<file path="src/rtl/combination_lock_param_if.sv">
// Keypad/status bundle between a lock controller and its keypad front end.
// master drives digits and commands; slave (the lock) returns status.
interface combination_lock_param_if #(
    parameter int DIGIT_W    = 4,
    parameter int NUM_DIGITS = 4,
    parameter int MAX_TRIES  = 3
);
    localparam int DC_W = $clog2(NUM_DIGITS + 1);
    localparam int FC_W = $clog2(MAX_TRIES + 1);

    logic               Enter;
    logic [DIGIT_W-1:0] Digit;
    logic               Relock;
    logic               Prog;
    logic [1:0]         State;
    logic               Unlocked;
    logic               Lockout;
    logic               Alarm;
    logic [DC_W-1:0]    DigitCount;
    logic [FC_W-1:0]    FailCount;

    modport master (
        output Enter, Digit, Relock, Prog,
        input  State, Unlocked, Lockout, Alarm,
        input  DigitCount, FailCount
    );

    modport slave (
        input  Enter, Digit, Relock, Prog,
        output State, Unlocked, Lockout, Alarm,
        output DigitCount, FailCount
    );
endinterface

</file>
<file path="src/rtl/combination_lock_param.sv">
// Reprogrammable N-digit combination lock with failure lockout.
// Define COMBO_LOCK_TIMEOUT_EN to abandon idle partial entries.
module combination_lock_param #(
    parameter int                              DIGIT_W        = 4,
    parameter int                              NUM_DIGITS     = 4,
    parameter logic [NUM_DIGITS*DIGIT_W-1:0]   DEFAULT_CODE   = 16'h197D,
    parameter int                              MAX_TRIES      = 3,
    parameter int                              LOCKOUT_CYCLES = 16,
    parameter int                              ENTRY_TIMEOUT  = 64
) (
    input logic                    Clk,
    input logic                    Reset_n,
    combination_lock_param_if.slave bus
);
    localparam int CODE_W = NUM_DIGITS * DIGIT_W;
    localparam int DC_W   = $clog2(NUM_DIGITS + 1);
    localparam int FC_W   = $clog2(MAX_TRIES + 1);
    localparam int TM_W   = $clog2(LOCKOUT_CYCLES + 1);

    localparam logic [DC_W-1:0] LAST     = DC_W'(NUM_DIGITS - 1);
    localparam logic [FC_W-1:0] TRIES    = FC_W'(MAX_TRIES);
    localparam logic [FC_W-1:0] TRIES_M1 = FC_W'(MAX_TRIES - 1);
    localparam logic [TM_W-1:0] LOAD     = TM_W'(LOCKOUT_CYCLES);

    if (NUM_DIGITS < 2 || MAX_TRIES < 1 ||
        LOCKOUT_CYCLES < 1 || ENTRY_TIMEOUT < 1) begin : g_param_err
        $error("combination_lock_param: illegal parameters");
    end

    typedef enum logic [1:0] {
        ENTRY   = 2'b00,
        OPEN    = 2'b01,
        PROG    = 2'b10,
        LOCKOUT = 2'b11
    } state_t;

    state_t            state_q;
    logic [CODE_W-1:0] code_q;
    logic [CODE_W-1:0] shadow_q;
    logic [CODE_W-1:0] shadow_nxt;
    logic [DC_W-1:0]   dcnt_q;
    logic [FC_W-1:0]   fcnt_q;
    logic [TM_W-1:0]   timer_q;
    logic              miss_q;
    logic              unlocked_q;
    logic              lockout_q;
    logic              alarm_q;
    logic [DIGIT_W-1:0] want;
    logic              miss_all;
    logic              last;
    logic              idle_hit;

    assign want     = code_q[int'(dcnt_q)*DIGIT_W +: DIGIT_W];
    assign miss_all = miss_q | (bus.Digit != want);
    assign last     = (dcnt_q == LAST);

    always_comb begin
        shadow_nxt = shadow_q;
        shadow_nxt[int'(dcnt_q)*DIGIT_W +: DIGIT_W] = bus.Digit;
    end

`ifdef COMBO_LOCK_TIMEOUT_EN
    localparam int IDLE_W = $clog2(ENTRY_TIMEOUT + 1);
    localparam logic [IDLE_W-1:0] IDLE_LAST = IDLE_W'(ENTRY_TIMEOUT - 1);

    logic [IDLE_W-1:0] idle_q;
    logic              armed;

    // Armed only while a partial sequence is pending.
    assign armed = ((state_q == ENTRY) && (dcnt_q != '0)) ||
                   (state_q == PROG);
    assign idle_hit = armed && !bus.Enter && (idle_q == IDLE_LAST);

    always_ff @(posedge Clk) begin
        if (!Reset_n || !armed || bus.Enter) begin
            idle_q <= '0;
        end else if (idle_q != IDLE_LAST) begin
            idle_q <= idle_q + 1'b1;
        end
    end
`else
    assign idle_hit = 1'b0;
`endif

    always_ff @(posedge Clk) begin
        if (!Reset_n) begin
            state_q    <= ENTRY;
            code_q     <= DEFAULT_CODE;
            shadow_q   <= DEFAULT_CODE;
            dcnt_q     <= '0;
            fcnt_q     <= '0;
            timer_q    <= '0;
            miss_q     <= 1'b0;
            unlocked_q <= 1'b0;
            lockout_q  <= 1'b0;
            alarm_q    <= 1'b0;
        end else begin
            alarm_q <= 1'b0;
            unique case (state_q)
                ENTRY: begin
                    if (bus.Enter && last) begin
                        dcnt_q <= '0;
                        miss_q <= 1'b0;
                        if (!miss_all) begin
                            state_q    <= OPEN;
                            unlocked_q <= 1'b1;
                            fcnt_q     <= '0;
                        end else if (fcnt_q == TRIES_M1) begin
                            state_q   <= LOCKOUT;
                            lockout_q <= 1'b1;
                            alarm_q   <= 1'b1;
                            timer_q   <= LOAD;
                            fcnt_q    <= TRIES;
                        end else begin
                            fcnt_q <= fcnt_q + 1'b1;
                        end
                    end else if (bus.Enter) begin
                        dcnt_q <= dcnt_q + 1'b1;
                        miss_q <= miss_all;
                    end else if (idle_hit) begin
                        dcnt_q <= '0;
                        miss_q <= 1'b0;
                    end
                end
                OPEN: begin
                    if (bus.Relock) begin
                        state_q    <= ENTRY;
                        unlocked_q <= 1'b0;
                    end else if (bus.Prog) begin
                        state_q    <= PROG;
                        unlocked_q <= 1'b0;
                        dcnt_q     <= '0;
                    end
                end
                PROG: begin
                    if (bus.Relock || idle_hit) begin
                        state_q <= ENTRY;
                        dcnt_q  <= '0;
                    end else if (bus.Enter) begin
                        shadow_q <= shadow_nxt;
                        if (last) begin
                            // Commit the whole code in one update.
                            code_q  <= shadow_nxt;
                            state_q <= ENTRY;
                            dcnt_q  <= '0;
                        end else begin
                            dcnt_q <= dcnt_q + 1'b1;
                        end
                    end
                end
                LOCKOUT: begin
                    if (timer_q <= TM_W'(1)) begin
                        state_q   <= ENTRY;
                        lockout_q <= 1'b0;
                        fcnt_q    <= '0;
                        timer_q   <= '0;
                    end else begin
                        timer_q <= timer_q - 1'b1;
                    end
                end
            endcase
        end
    end

    assign bus.State      = state_q;
    assign bus.Unlocked   = unlocked_q;
    assign bus.Lockout    = lockout_q;
    assign bus.Alarm      = alarm_q;
    assign bus.DigitCount = dcnt_q;
    assign bus.FailCount  = fcnt_q;
endmodule

</file>
<file path="src/flat_wrapper.sv">
// flat-port wrapper written by rule: the top's interface ports become plain ports
module combination_lock_param_flat 
#(
    parameter int                              DIGIT_W        = 4,
    parameter int                              NUM_DIGITS     = 4,
    parameter logic [NUM_DIGITS*DIGIT_W-1:0]   DEFAULT_CODE   = 16'h197D,
    parameter int                              MAX_TRIES      = 3,
    parameter int                              LOCKOUT_CYCLES = 16,
    parameter int                              ENTRY_TIMEOUT  = 64
)
  (Clk, Reset_n, bus_Enter, bus_Digit, bus_Relock, bus_Prog, bus_State, bus_Unlocked, bus_Lockout, bus_Alarm, bus_DigitCount, bus_FailCount);
  combination_lock_param_if #(.DIGIT_W(DIGIT_W), .NUM_DIGITS(NUM_DIGITS), .MAX_TRIES(MAX_TRIES)) bus_i ();
  input logic Clk;
  input logic Reset_n;
  input wire logic [$bits(bus_i.Enter)-1:0] bus_Enter;
  input wire logic [$bits(bus_i.Digit)-1:0] bus_Digit;
  input wire logic [$bits(bus_i.Relock)-1:0] bus_Relock;
  input wire logic [$bits(bus_i.Prog)-1:0] bus_Prog;
  output wire logic [$bits(bus_i.State)-1:0] bus_State;
  output wire logic [$bits(bus_i.Unlocked)-1:0] bus_Unlocked;
  output wire logic [$bits(bus_i.Lockout)-1:0] bus_Lockout;
  output wire logic [$bits(bus_i.Alarm)-1:0] bus_Alarm;
  output wire logic [$bits(bus_i.DigitCount)-1:0] bus_DigitCount;
  output wire logic [$bits(bus_i.FailCount)-1:0] bus_FailCount;
  assign bus_i.Enter = bus_Enter;
  assign bus_i.Digit = bus_Digit;
  assign bus_i.Relock = bus_Relock;
  assign bus_i.Prog = bus_Prog;
  assign bus_State = bus_i.State;
  assign bus_Unlocked = bus_i.Unlocked;
  assign bus_Lockout = bus_i.Lockout;
  assign bus_Alarm = bus_i.Alarm;
  assign bus_DigitCount = bus_i.DigitCount;
  assign bus_FailCount = bus_i.FailCount;
  combination_lock_param #(.DIGIT_W(DIGIT_W), .NUM_DIGITS(NUM_DIGITS), .DEFAULT_CODE(DEFAULT_CODE), .MAX_TRIES(MAX_TRIES), .LOCKOUT_CYCLES(LOCKOUT_CYCLES), .ENTRY_TIMEOUT(ENTRY_TIMEOUT)) u_core (.Clk(Clk), .Reset_n(Reset_n), .bus(bus_i));
endmodule
</file>
<file path="config.mk">
export PLATFORM = asap7
export DESIGN_NAME = combination_lock_param_flat
export DESIGN_NICKNAME = d
export VERILOG_FILES = /design/src/rtl/combination_lock_param_if.sv /design/src/rtl/combination_lock_param.sv /design/src/flat_wrapper.sv
export SDC_FILE = /design/constraint.sdc
export NUM_CORES = 1
export LEC_CHECK = 0
export BUFFER_PORTS_ARGS = -buffer_cell BUFx2_ASAP7_75t_R
export CAP_MARGIN = 20
export CORE_ASPECT_RATIO = 1.2
export CORE_MARGIN = 1
export CORE_UTILIZATION = 60
export CORNER = WC
export CTS_CLUSTER_DIAMETER = 30
export DETAILED_ROUTE_END_ITERATION = 10
export HOLD_SLACK_MARGIN = 12.0
export PLACE_DENSITY_LB_ADDON = 0.12
export SLEW_MARGIN = 20
export SYNTH_ARGS = -nofsm -noshare
export SYNTH_HDL_FRONTEND = slang
export SYNTH_SLANG_ARGS = --single-unit
</file>
<file path="constraint.sdc">
# times in ps, capacitances in fF
create_clock -name Clk -period 1275 [get_ports Clk]
set_input_delay 127.5 -clock Clk [delete_from_list [all_inputs] [get_ports Clk]]
set_output_delay 127.5 -clock Clk [all_outputs]
set_load 10 [all_outputs]
</file>
==> results of run 1 <==
registers in the layout, summed over array words and instances (netlist names):
signal and cells:
u_core.code_q 16, u_core.shadow_q 12, u_core.timer_q 5, u_core.bus.DigitCount 3, u_core.bus.FailCount 2, u_core.bus.State 2
u_core.bus.Alarm 1, u_core.bus.Lockout 1, u_core.bus.Unlocked 1, u_core.miss_q 1
power groups by stage:
stage | clock network, mW | logic, mW | registers [mW]
CTS | 0.0162 | 0.00632 | 0.0326
detailed placement | 0 | 0.00630 | 0.0340
global route | 0.0172 | 0.00657 | 0.0327
global placement | 0 | 0.00630 | 0.0340
finish | 0.0162 | 0.00631 | 0.0326
floorplan | 0 | 0.00606 | 0.0337
per-layer routing:
| metal | track usage [%] | up-vias | part of all wire [%] |
|---|---|---|---|
| M1 | - | 986 | - |
| M2 | 17.1 | 1326 | 37 |
| M3 | 18.4 | 88 | 54 |
| M4 | 2.15 | 20 | 5.3 |
| M5 | 2.83 | 0 | 3.3 |
| M6 | 0 | 0 | 0 |
| M7 | 0 | - | 0 |
synth_stat cells:
library cell  instances  area (sq um)
NOR3x1                2         0.321
NOR2x1               19          1.66
OR2x2                 5         0.437
XOR2x2                2         0.321
BUFx6f                2         0.292
OA21x2               17          1.74
AO22x1                1         0.131
AND4x1                5         0.510
BUFx2                21          1.53
AO33x2                1         0.146
BUFx12f               1         0.262
AOI21x1               9          1.05
AOI221x1              1         0.204
XNOR2x2               1         0.160
NAND2x1              36          3.15
AO32x1                1         0.117
BUFx3                 1        0.0875
OAI21x1               5         0.583
AND5x1                1         0.117
INVx3                 1        0.0729
AND2x2               20          1.75
INVx2                 1        0.0583
DFFHQNx1             44          12.8
OA211x2              20          2.33
OR4x1                 2         0.204
OR3x1                 9         0.787
AO21x1               30          2.62
INVx1                27          1.18
AOI22x1               1         0.146
AND3x1               10         0.875
worst max path at each step:
stage,slack (ps),cells past startpoint,to
global placement,745,7,u_core.bus.FailCount[1]
global route,709,7,u_core.bus.State[0]
floorplan,766,8,u_core.shadow_q[0]
CTS,731,7,u_core.bus.State[0]
finish,729,7,u_core.bus.FailCount[1]
detailed placement,735,7,u_core.bus.FailCount[1]
cell families after synthesis:
kind of cell	synth area share (%)
AOI/OAI and AO/OA	25.4
xor gates and xnor gates	1.35
and+or+nand+nor	27.5
buffers and inverters	9.77
DFF	36.0
critical path: cells and delay by family (launching register included):
family	cells	cell delay [ps]
flops	1	180
buf+inv	1	67
simple gates	3	152
compound gates	3	149
stage by stage:
stage               instances  area [sq um]  setup slack, ps  hold slack [ps]  total power, mW
floorplan                 296          35.7              766             73.9           0.0397
global placement          349          36.6              745             76.5           0.0403
detailed placement        349          36.6              735             77.0           0.0403
CTS                       357          37.2              731             77.0           0.0551
global route              357          37.2              709             78.0           0.0565
finish                    357          37.2              729             77.8           0.0551
area by class of cell:
class	count	area share [%]
Multi-Input combinational cell	198	52.0
Sequential cell	44	34.5
Tap cell	60	4.70
Timing Repair Buffer	18	3.52
Inverter	29	3.52
Clock buffer	7	1.61
Clock inverter	1	0.196
==> metrics.md, run 1 <==
| Metric | Value |
|---|---|
| Ant. Diodes | `0` |
| Total gr overflow | `0` |
| Post-layout util | `66.0%` |
| R2r setup slk | `729 ps` |
| Worst slew margin | `32.3%` |
| M2 WL | `223 microns` |
| DR WL/cell | `1.69 microns` |
| Comb pwr share | `11.5%` |
| M4 WL post-DR | `32 microns` |
| Clock power frac | `29.3%` |
| Pint | `40.4 uW` |
| Post-Syn Instances | `296` |
| Leak | `484 nW` |
| Drc violations | `0` |
| DRT Pass-1 Iters | `4` |
| Number of top-level pins | `19` |
| Max Root-Sink Buffers | `2` |
| WHS Path Cells | `1` |
| Commonest cells after routing, fill and taps aside | `DFFHQNx1, NAND2x1, AO21x1` |
| Die width | `9.04 microns` |
| Arr. time, crit path | `631 ps` |
| RR Startpoint | `u_core.bus.DigitCount[1]` |
| Syn_nets | `305` |
| Total area of sequential cells | `12.8 sq um` |
| Post-CTS Setup Bufs | `0` |
| Reg2reg path depth | `7` |
| Final TNS setup | `0 ps` |
| Fill cells | `341` |
| Final setup viols | `0` |
| Routed length on M3 | `326 microns` |
| Critical Path, Cell by Cell | `INVx2 -> AO21x1 -> AO22x1 -> OR2x2 -> OR4x1 -> AND4x1 -> AO32x1` |
| Final min period | `546 ps` |
| CP max stage delay | `180 ps` |
| Iter 0 DRT Violations | `57` |
| Max VDD drop | `0.442 mV` |
| Startpoint Class | `flip-flop` |
| Final wirelength | `602 microns` |
| Core footprint | `56.4 sq um` |
| Fraction of power consumed by sequential logic | `59.2%` |
| Share of post-route cells with drive strength above 1 | `31.6%` |
| HP Class | `flip-flop to flip-flop` |
| Worst-Margin Slew | `217 ps` |
| Gr usage total | `8.38%` |
| Area of the multi-input gates | `19.4 sq um` |
| Post-CTS Hold Fix Bufs | `0` |
| CP Capture Type | `flip-flop` |
| Vias in the first global route | `2407` |
| H-tree depth | `2` |
| Unrepaired setup endpoints after global routing | `false` |
| Critical R2R Capture | `u_core.bus.FailCount[1]` |
| Synth cell types | `30` |
| Hold_sp | `u_core.code_q[12]` |
| First-pass GRT wire length | `1.03 mm` |
| Area delta synth->final | `4.37%` |
| FP Rows | `30` |
| Initial core utilization | `63.2%` |
| CTS resizes | `0` |
| Crit path max fanout | `18` |
| Number of vias per cell | `6.78` |
| Worst Hold Path EP | `u_core.code_q[12]` |
| Fin crit share | `42.8%` |
| RD Place Congestion | `0.534` |
| HPWL after DPL | `436 microns` |
| Final Net Count | `305` |
| Seq/Total Area, Yosys | `36.0%` |
| Vias | `2420` |
| Critical path's slowest cell | `DFFHQNx1` |
| CP Class | `flip-flop to flip-flop` |
| Final Skew | `8.54 ps` |
| CTS tree | `done` |
| Worst-Skew Late Latency | `84 ps` |
| Yosys reg bits | `44` |
| Root Buffer | `BUFx2` |
| Clock Sinks | `44` |
| Yosys Warn Count | `1` |
| Synth Area per Inst | `0.121 sq um` |
| Die Span Y | `10.4 microns` |
| Max_cap viols | `0` |
| Most common cell after layout, fill and taps aside | `DFFHQNx1` |
| Slew Limit Fails | `0` |
| Switching pwr | `14.2 uW` |
| Register clock-pin slew on the reported worst setup and hold paths | `64 ps` |
| Detail Route Antenna Nets | `0` |
| Power density over the cells | `1480 mW/mm^2` |
| Final hold vios | `0` |
| CTS Buf Count | `5` |
| Sw Ratio | `25.8%` |
| Max Freq | `1.83 GHz` |
| Status | `finished clean` |
| Area of the mapped netlist | `35.7 sq um` |
| Worst EP required | `1360 ps` |
| Largest net degree at the start of global routing | `35` |
| Area of the die | `94.4 sq um` |
| Origin of the worst setup path | `u_core.bus.DigitCount[1]` |
| IO buf count | `18` |
Power figures use the tool's default switching activity.
==> run 2: changes to the inputs <==
- ABC_AREA: not set -> 1
- clock period: 1275 -> 550 ps (I/O delays scaled with it)
==> run 2 against run 1 <==
Effect of this change: count of clock-buffer cells in the layout shrank 1; worst hold slack lost 63 ps; global-route usage grew 0.33 points; sequential share of layout area shrank 3.6 points; combinational power grew to 3.5 times the previous value; power grew to 2.7 times the previous value; first-iteration DRC count shrank 28%; flip-flop and latch count is the same; via count grew 6.2%; clock power grew to 3.1 times the previous value; non-clock buffer count grew 4; largest power group unchanged.
==> metrics.md, run 2 <==
| Metric | Value |
|---|---|
| Status | `finished clean` |
| Vias in the first global route | `2542` |
| CTS resizes | `0` |
| DRT Pass-1 Iters | `4` |
| Vias | `2570` |
| HPWL after DPL | `506 microns` |
| Comb pwr share | `14.8%` |
| Area of the mapped netlist | `38.8 sq um` |
| IO buf count | `18` |
| Most common cell after layout, fill and taps aside | `INVx1` |
| DR WL/cell | `1.66 microns` |
| R2r setup slk | `47 ps` |
| Drc violations | `0` |
| Max VDD drop | `1.35 mV` |
| CP Capture Type | `flip-flop` |
| Fill cells | `374` |
| Worst-Skew Late Latency | `85 ps` |
| Post-synth ARST share | `0%` |
| Register clock-pin slew on the reported worst setup and hold paths | `69 ps` |
| Commonest cells after routing, fill and taps aside | `INVx1, DFFHQNx1, NOR2x1` |
| Largest net degree at the start of global routing | `33` |
| Yosys Warn Count | `1` |
| Final setup viols | `0` |
| Slew Limit Fails | `0` |
| Clock power frac | `34.1%` |
| Area of the die | `101 sq um` |
| Prevailing post-synth register cell | `DFFHQNx1` |
| Post-CTS Setup Bufs | `0` |
| Leak | `525 nW` |
| Max Root-Sink Buffers | `2` |
| Ant. Diodes | `0` |
| Final hold vios | `0` |
| Synth cell types | `31` |
| Seq/Total Area, Yosys | `33.1%` |
| Switching pwr | `41.1 uW` |
| Most frequent cell after synthesis | `INVx1` |
| Iter 0 DRT Violations | `41` |
| FP Rows | `32` |
| Area delta synth->final | `7.18%` |
| Number of top-level pins | `19` |
| Biggest register | `u_core.code_q` |
| Share of post-route cells with drive strength above 1 | `23.9%` |
| Detail Route Antenna Nets | `0` |
| Synth area leaders | `DFFHQNx1, AOI21x1, NOR2x1, NAND2x1, OAI21x1` |
| Die Span Y | `10.8 microns` |
| Worst slew margin | `35.9%` |
| Biggest regs | `u_core.code_q (16), u_core.shadow_q (12), u_core.timer_q (5)` |
| Arr. time, crit path | `562 ps` |
| Number of vias per cell | `6.38` |
| Pint | `106 uW` |
| CP Class | `flip-flop to flip-flop` |
| Max_cap viols | `0` |
| HP Class | `input pin to flip-flop` |
| Synth cell count leaders | `INVx1, DFFHQNx1, NOR2x1` |
| Final Skew | `8.99 ps` |
| Total gr overflow | `0` |
| Worst EP required | `609 ps` |
| Syn_nets | `336` |
| CTS tree | `done` |
| Post-Syn Instances | `327` |
| H-tree depth | `2` |
| Final Net Count | `347` |
| Synth Area per Inst | `0.119 sq um` |
| Final wirelength | `670 microns` |
| Startpoint Class | `flip-flop` |
| Synth top area share | `33.1%` |
| Initial core utilization | `61.6%` |
| CTS Buf Count | `5` |
| Post-CTS Hold Fix Bufs | `0` |
| Sw Ratio | `27.9%` |
| Fin crit share | `91.4%` |
| WHS | `15.1 ps` |
| Core footprint | `63.0 sq um` |
| Power density over the cells | `3540 mW/mm^2` |
| Yosys reg bits | `44` |
| Fraction of power consumed by sequential logic | `51.1%` |
| Crit path max fanout | `11` |
| Max Freq | `1.99 GHz` |
| Root Buffer | `BUFx2` |
| Final min period | `503 ps` |
| Unrepaired setup endpoints after global routing | `false` |
| Clock Sinks | `44` |
| Gr usage total | `8.71%` |
| Max reg flops | `16` |
| Final TNS setup | `0 ps` |
| RD Place Congestion | `0.551` |
| First-pass GRT wire length | `1.13 mm` |
| Die width | `9.34 microns` |
| Area leader, netlist | `DFFHQNx1` |
| Worst-Margin Slew | `205 ps` |
==> run 2: cell count changes after synthesis, moves of 8 or more <==
cell / change
OAI21x1: +15
BUFx2: -10
AOI21x1: +17
AND2x2: -13
AO21x1: -9
OA211x2: -10
NOR2x1: +15
AO221x1: +8
INVx1: +24
NAND2x1: -8
==> run 2: power groups by stage <==
stage | clock, mW | combinational (mW) | sequential [mW]
finish | 0.0502 | 0.0218 | 0.0753
global route | 0.0526 | 0.0228 | 0.0753
CTS | 0.0504 | 0.0219 | 0.0753
detailed placement | 0 | 0.0218 | 0.0784
global placement | 0 | 0.0218 | 0.0784
floorplan | 0 | 0.0197 | 0.0783
==> run 2: cell type report <==
| cell class | count | area (sq um) | share of cell area (%) |
|---|---|---|---|
| Inverter | 59 | 2.84 | 6.84 |
| Clock buffer | 6 | 0.802 | 1.93 |
| Multi-Input combinational cell | 206 | 21.4 | 51.5 |
| Timing Repair Buffer | 22 | 1.62 | 3.89 |
| Sequential cell | 44 | 12.8 | 30.9 |
| Clock inverter | 2 | 0.190 | 0.456 |
| Tap cell | 64 | 1.87 | 4.49 |
==> run 2: metrics by stage <==
| step | cells | utilization [%] | setup WS, ps | power [mW] | area, sq um |
|---|---|---|---|---|---|
| after floorplan | 327 | - | 84.4 | 0.0980 | 38.8 |
| after global placement | 395 | 64.4 | 71.5 | 0.100 | 40.6 |
| after detailed placement | 395 | 64.4 | 62.9 | 0.100 | 40.6 |
| after CTS | 403 | 66.0 | 50.4 | 0.148 | 41.6 |
| after global routing | 403 | 66.0 | 29.7 | 0.151 | 41.6 |
| final | 403 | 66.0 | 47.1 | 0.147 | 41.6 |
==> run 2: routing by layer <==
layer  track usage [%]  up-vias  share of wire (%)  wire length (microns)
M1                   -     1078                  -                      -
M2                17.2     1390                 37                    248
M3                20.8       87                 55                    371
M4                2.11       15                5.2                     35
M5                1.69        0                2.1                     14
M6                   0        0                  0                      0
M7                   0        -                  0                      0
==> run 2: logic make-up (layout without fill, tap and decap cells) <==
family | count (synthesis) | after routing | share of synthesized area, %
flops | 44 | 44 | 33.1
buf+inv | 77 | 89 | 11.7
xor+xnor | 5 | 5 | 2.10
simple gates | 102 | 102 | 24.8
compound gates | 99 | 99 | 28.3
==> run 2: final timing paths <==
path / start / end / depth (start not counted)
hold reg to reg: u_core.bus.Lockout / u_core.bus.Lockout / 1
hold / removal: Reset_n / u_core.bus.Lockout / 3
setup reg to reg: u_core.bus.DigitCount[0] / u_core.bus.Unlocked / 11
setup / recovery: u_core.bus.DigitCount[0] / u_core.bus.Unlocked / 11
==> run 2: critical path: stages, from the launching register on <==
cell      delay, ps
DFFHQNx1        127
BUFx3            66
NOR2x1           35
OAI21x1          26
AOI21x1          25
NAND2x1          30
INVx1            20
NOR2x1           21
NAND2x1          23
NOR3x1           51
NAND2x1          30
AOI21x1          21
==> run 3: changes to the inputs <==
- GPL_TIMING_DRIVEN: not set -> 0
==> run 3 against run 2 <==
Effect of this change: register-to-register slack worse by 7 ps; critical path depth did not move; sequential share of layout area is 0.99 points lower; worst hold slack better by 11 ps; count of clock-buffer cells in the layout is 2 higher; setup slack got worse by 6.8 ps; global-route usage about the same; first-iteration DRC count decreased by 39%; critical path type unchanged; routed wire length grew 0.90%; final area increased by 3.3%.
==> metrics.md, run 3 (synthesized netlist as in run 2, its figures left out) <==
| Metric | Value |
|---|---|
| Arr. time, crit path | `569 ps` |
| Vias | `2662` |
| Max Root-Sink Buffers | `2` |
| CTS resizes | `0` |
| M2 WL | `249 microns` |
| Max Freq | `1.96 GHz` |
| Max reg flops | `16` |
| Fill cells | `356` |
| Final min period | `510 ps` |
| RD Place Congestion | `0.553` |
| Unrepaired setup endpoints after global routing | `false` |
| CP Class | `flip-flop to flip-flop` |
| Post-CTS Hold Fix Bufs | `0` |
| Register clock-pin slew on the reported worst setup and hold paths | `63 ps` |
| M4 WL post-DR | `44 microns` |
| Final TNS setup | `0 ps` |
| Total gr overflow | `0` |
| IO buf count | `18` |
| Fin crit share | `92.7%` |
| Detail Route Antenna Nets | `0` |
| Final setup viols | `0` |
| Number of top-level pins | `19` |
| Critical path's slowest cell | `DFFHQNx1` |
| Clock Sinks | `44` |
| CTS tree | `done` |
| Cell Area, Placed | `42.0 sq um` |
| Core footprint | `63.0 sq um` |
| Area of the die | `101 sq um` |
| Worst slew margin | `61.8%` |
| Initial core utilization | `61.6%` |
| Drc violations | `0` |
| Most common cell after layout, fill and taps aside | `INVx1` |
| DR WL/cell | `1.62 microns` |
| CP Capture Type | `flip-flop` |
| Status | `finished clean` |
| Slew Limit Fails | `0` |
| Crit path max fanout | `10` |
| WHS | `26.0 ps` |
| Worst EP required | `609 ps` |
| Routed length on M3 | `369 microns` |
| HP Class | `input pin to flip-flop` |
| Worst-Margin Slew | `122 ps` |
| Commonest cells after routing, fill and taps aside | `INVx1, DFFHQNx1, BUFx2` |
| Final wirelength | `676 microns` |
| First-pass GRT wire length | `1.12 mm` |
| Die width | `9.34 microns` |
| CP max stage delay | `138 ps` |
| Gr usage total | `8.74%` |
| FP Rows | `32` |
| Biggest register | `u_core.code_q` |
| Post-CTS Setup Bufs | `0` |
| Max_cap viols | `0` |
| Root Buffer | `BUFx2` |
| DRT Pass-1 Iters | `3` |
| Die Span Y | `10.8 microns` |
| R2r setup slk | `40 ps` |
| CTS Buf Count | `5` |
| Ant. Diodes | `0` |
| Vias in the first global route | `2600` |
| Biggest regs | `u_core.code_q (16), u_core.shadow_q (12), u_core.timer_q (5)` |
| Leak | `560 nW` |
| H-tree depth | `2` |
| Area delta synth->final | `10.7%` |
| Final Skew | `9.20 ps` |
| Critical Path, Cell by Cell | `BUFx4f -> NOR2x1 -> OAI21x1 -> AOI21x1 -> NAND2x1 -> INVx1 -> NOR2x1 -> NAND2x1 -> NOR3x1 -> OAI21x1 -> AOI21x1` |
| Power Total | `148 uW` |
| Power density over the cells | `3440 mW/mm^2` |
| Post-route cell area | `43.0 sq um` |
| Startpoint Class | `flip-flop` |
| HPWL after DPL | `525 microns` |
| Share of post-route cells with drive strength above 1 | `26.6%` |
| Final Net Count | `361` |
| Max VDD drop | `1.26 mV` |
| Final hold vios | `0` |
| Iter 0 DRT Violations | `25` |
| Worst-Skew Late Latency | `82 ps` |
| Largest net degree at the start of global routing | `14` |
| Number of vias per cell | `6.38` |
run 3: report_power, final:
group,switching [mW],internal (mW)
registers,0.000606,0.0744
clock network,0.0236,0.0255
logic,0.0144,0.00882
total,0.0386,0.109
run 3: layer usage:
metal  up-vias  GRT usage (%)  share of wire, %
M7           -              0                 0
M6           0              0                 0
M5           0           1.95               1.9
M4          14           1.98               6.5
M3         104           20.4                55
M2        1439           17.6                37
M1        1105              -                 -
run 3: worst max-delay path: cells and delay by family, from the launching register on:
kind            cells  cell delay (ps)
compound gates      4              102
flops               1              138
buf+inv             2               85
simple gates        5              159
run 3: path summary, 6_finish.rpt:
path	startpoint	endpoint	depth (start not counted)
max	u_core.bus.DigitCount[0]	u_core.timer_q[1]	11
min	bus_Digit[0]	u_core.code_q[12]	3
max reg2reg	u_core.bus.DigitCount[0]	u_core.timer_q[1]	11
min reg2reg	u_core.bus.Lockout	u_core.bus.Lockout	1
run 3: stage by stage:
step / std cells / utilization (%) / setup WS (ps)
global route: 417 / 68.2 / 19.0
global placement: 409 / 66.6 / 57.8
finish: 417 / 68.2 / 40.3
floorplan: 327 / - / 84.4
detailed placement: 409 / 66.6 / 50.4
CTS: 417 / 68.2 / 39.1
run 3: layout make-up:
| class | instances | area (sq um) | share of cell area [%] |
|---|---|---|---|
| Clock buffer | 8 | 0.991 | 2.31 |
| Multi-Input combinational cell | 206 | 21.4 | 49.9 |
| Timing Repair Buffer | 18 | 1.31 | 3.05 |
| Inverter | 59 | 2.83 | 6.58 |
| Tap cell | 64 | 1.87 | 4.34 |
| Sequential cell | 44 | 12.8 | 29.9 |
| Buffer | 18 | 1.71 | 3.97 |
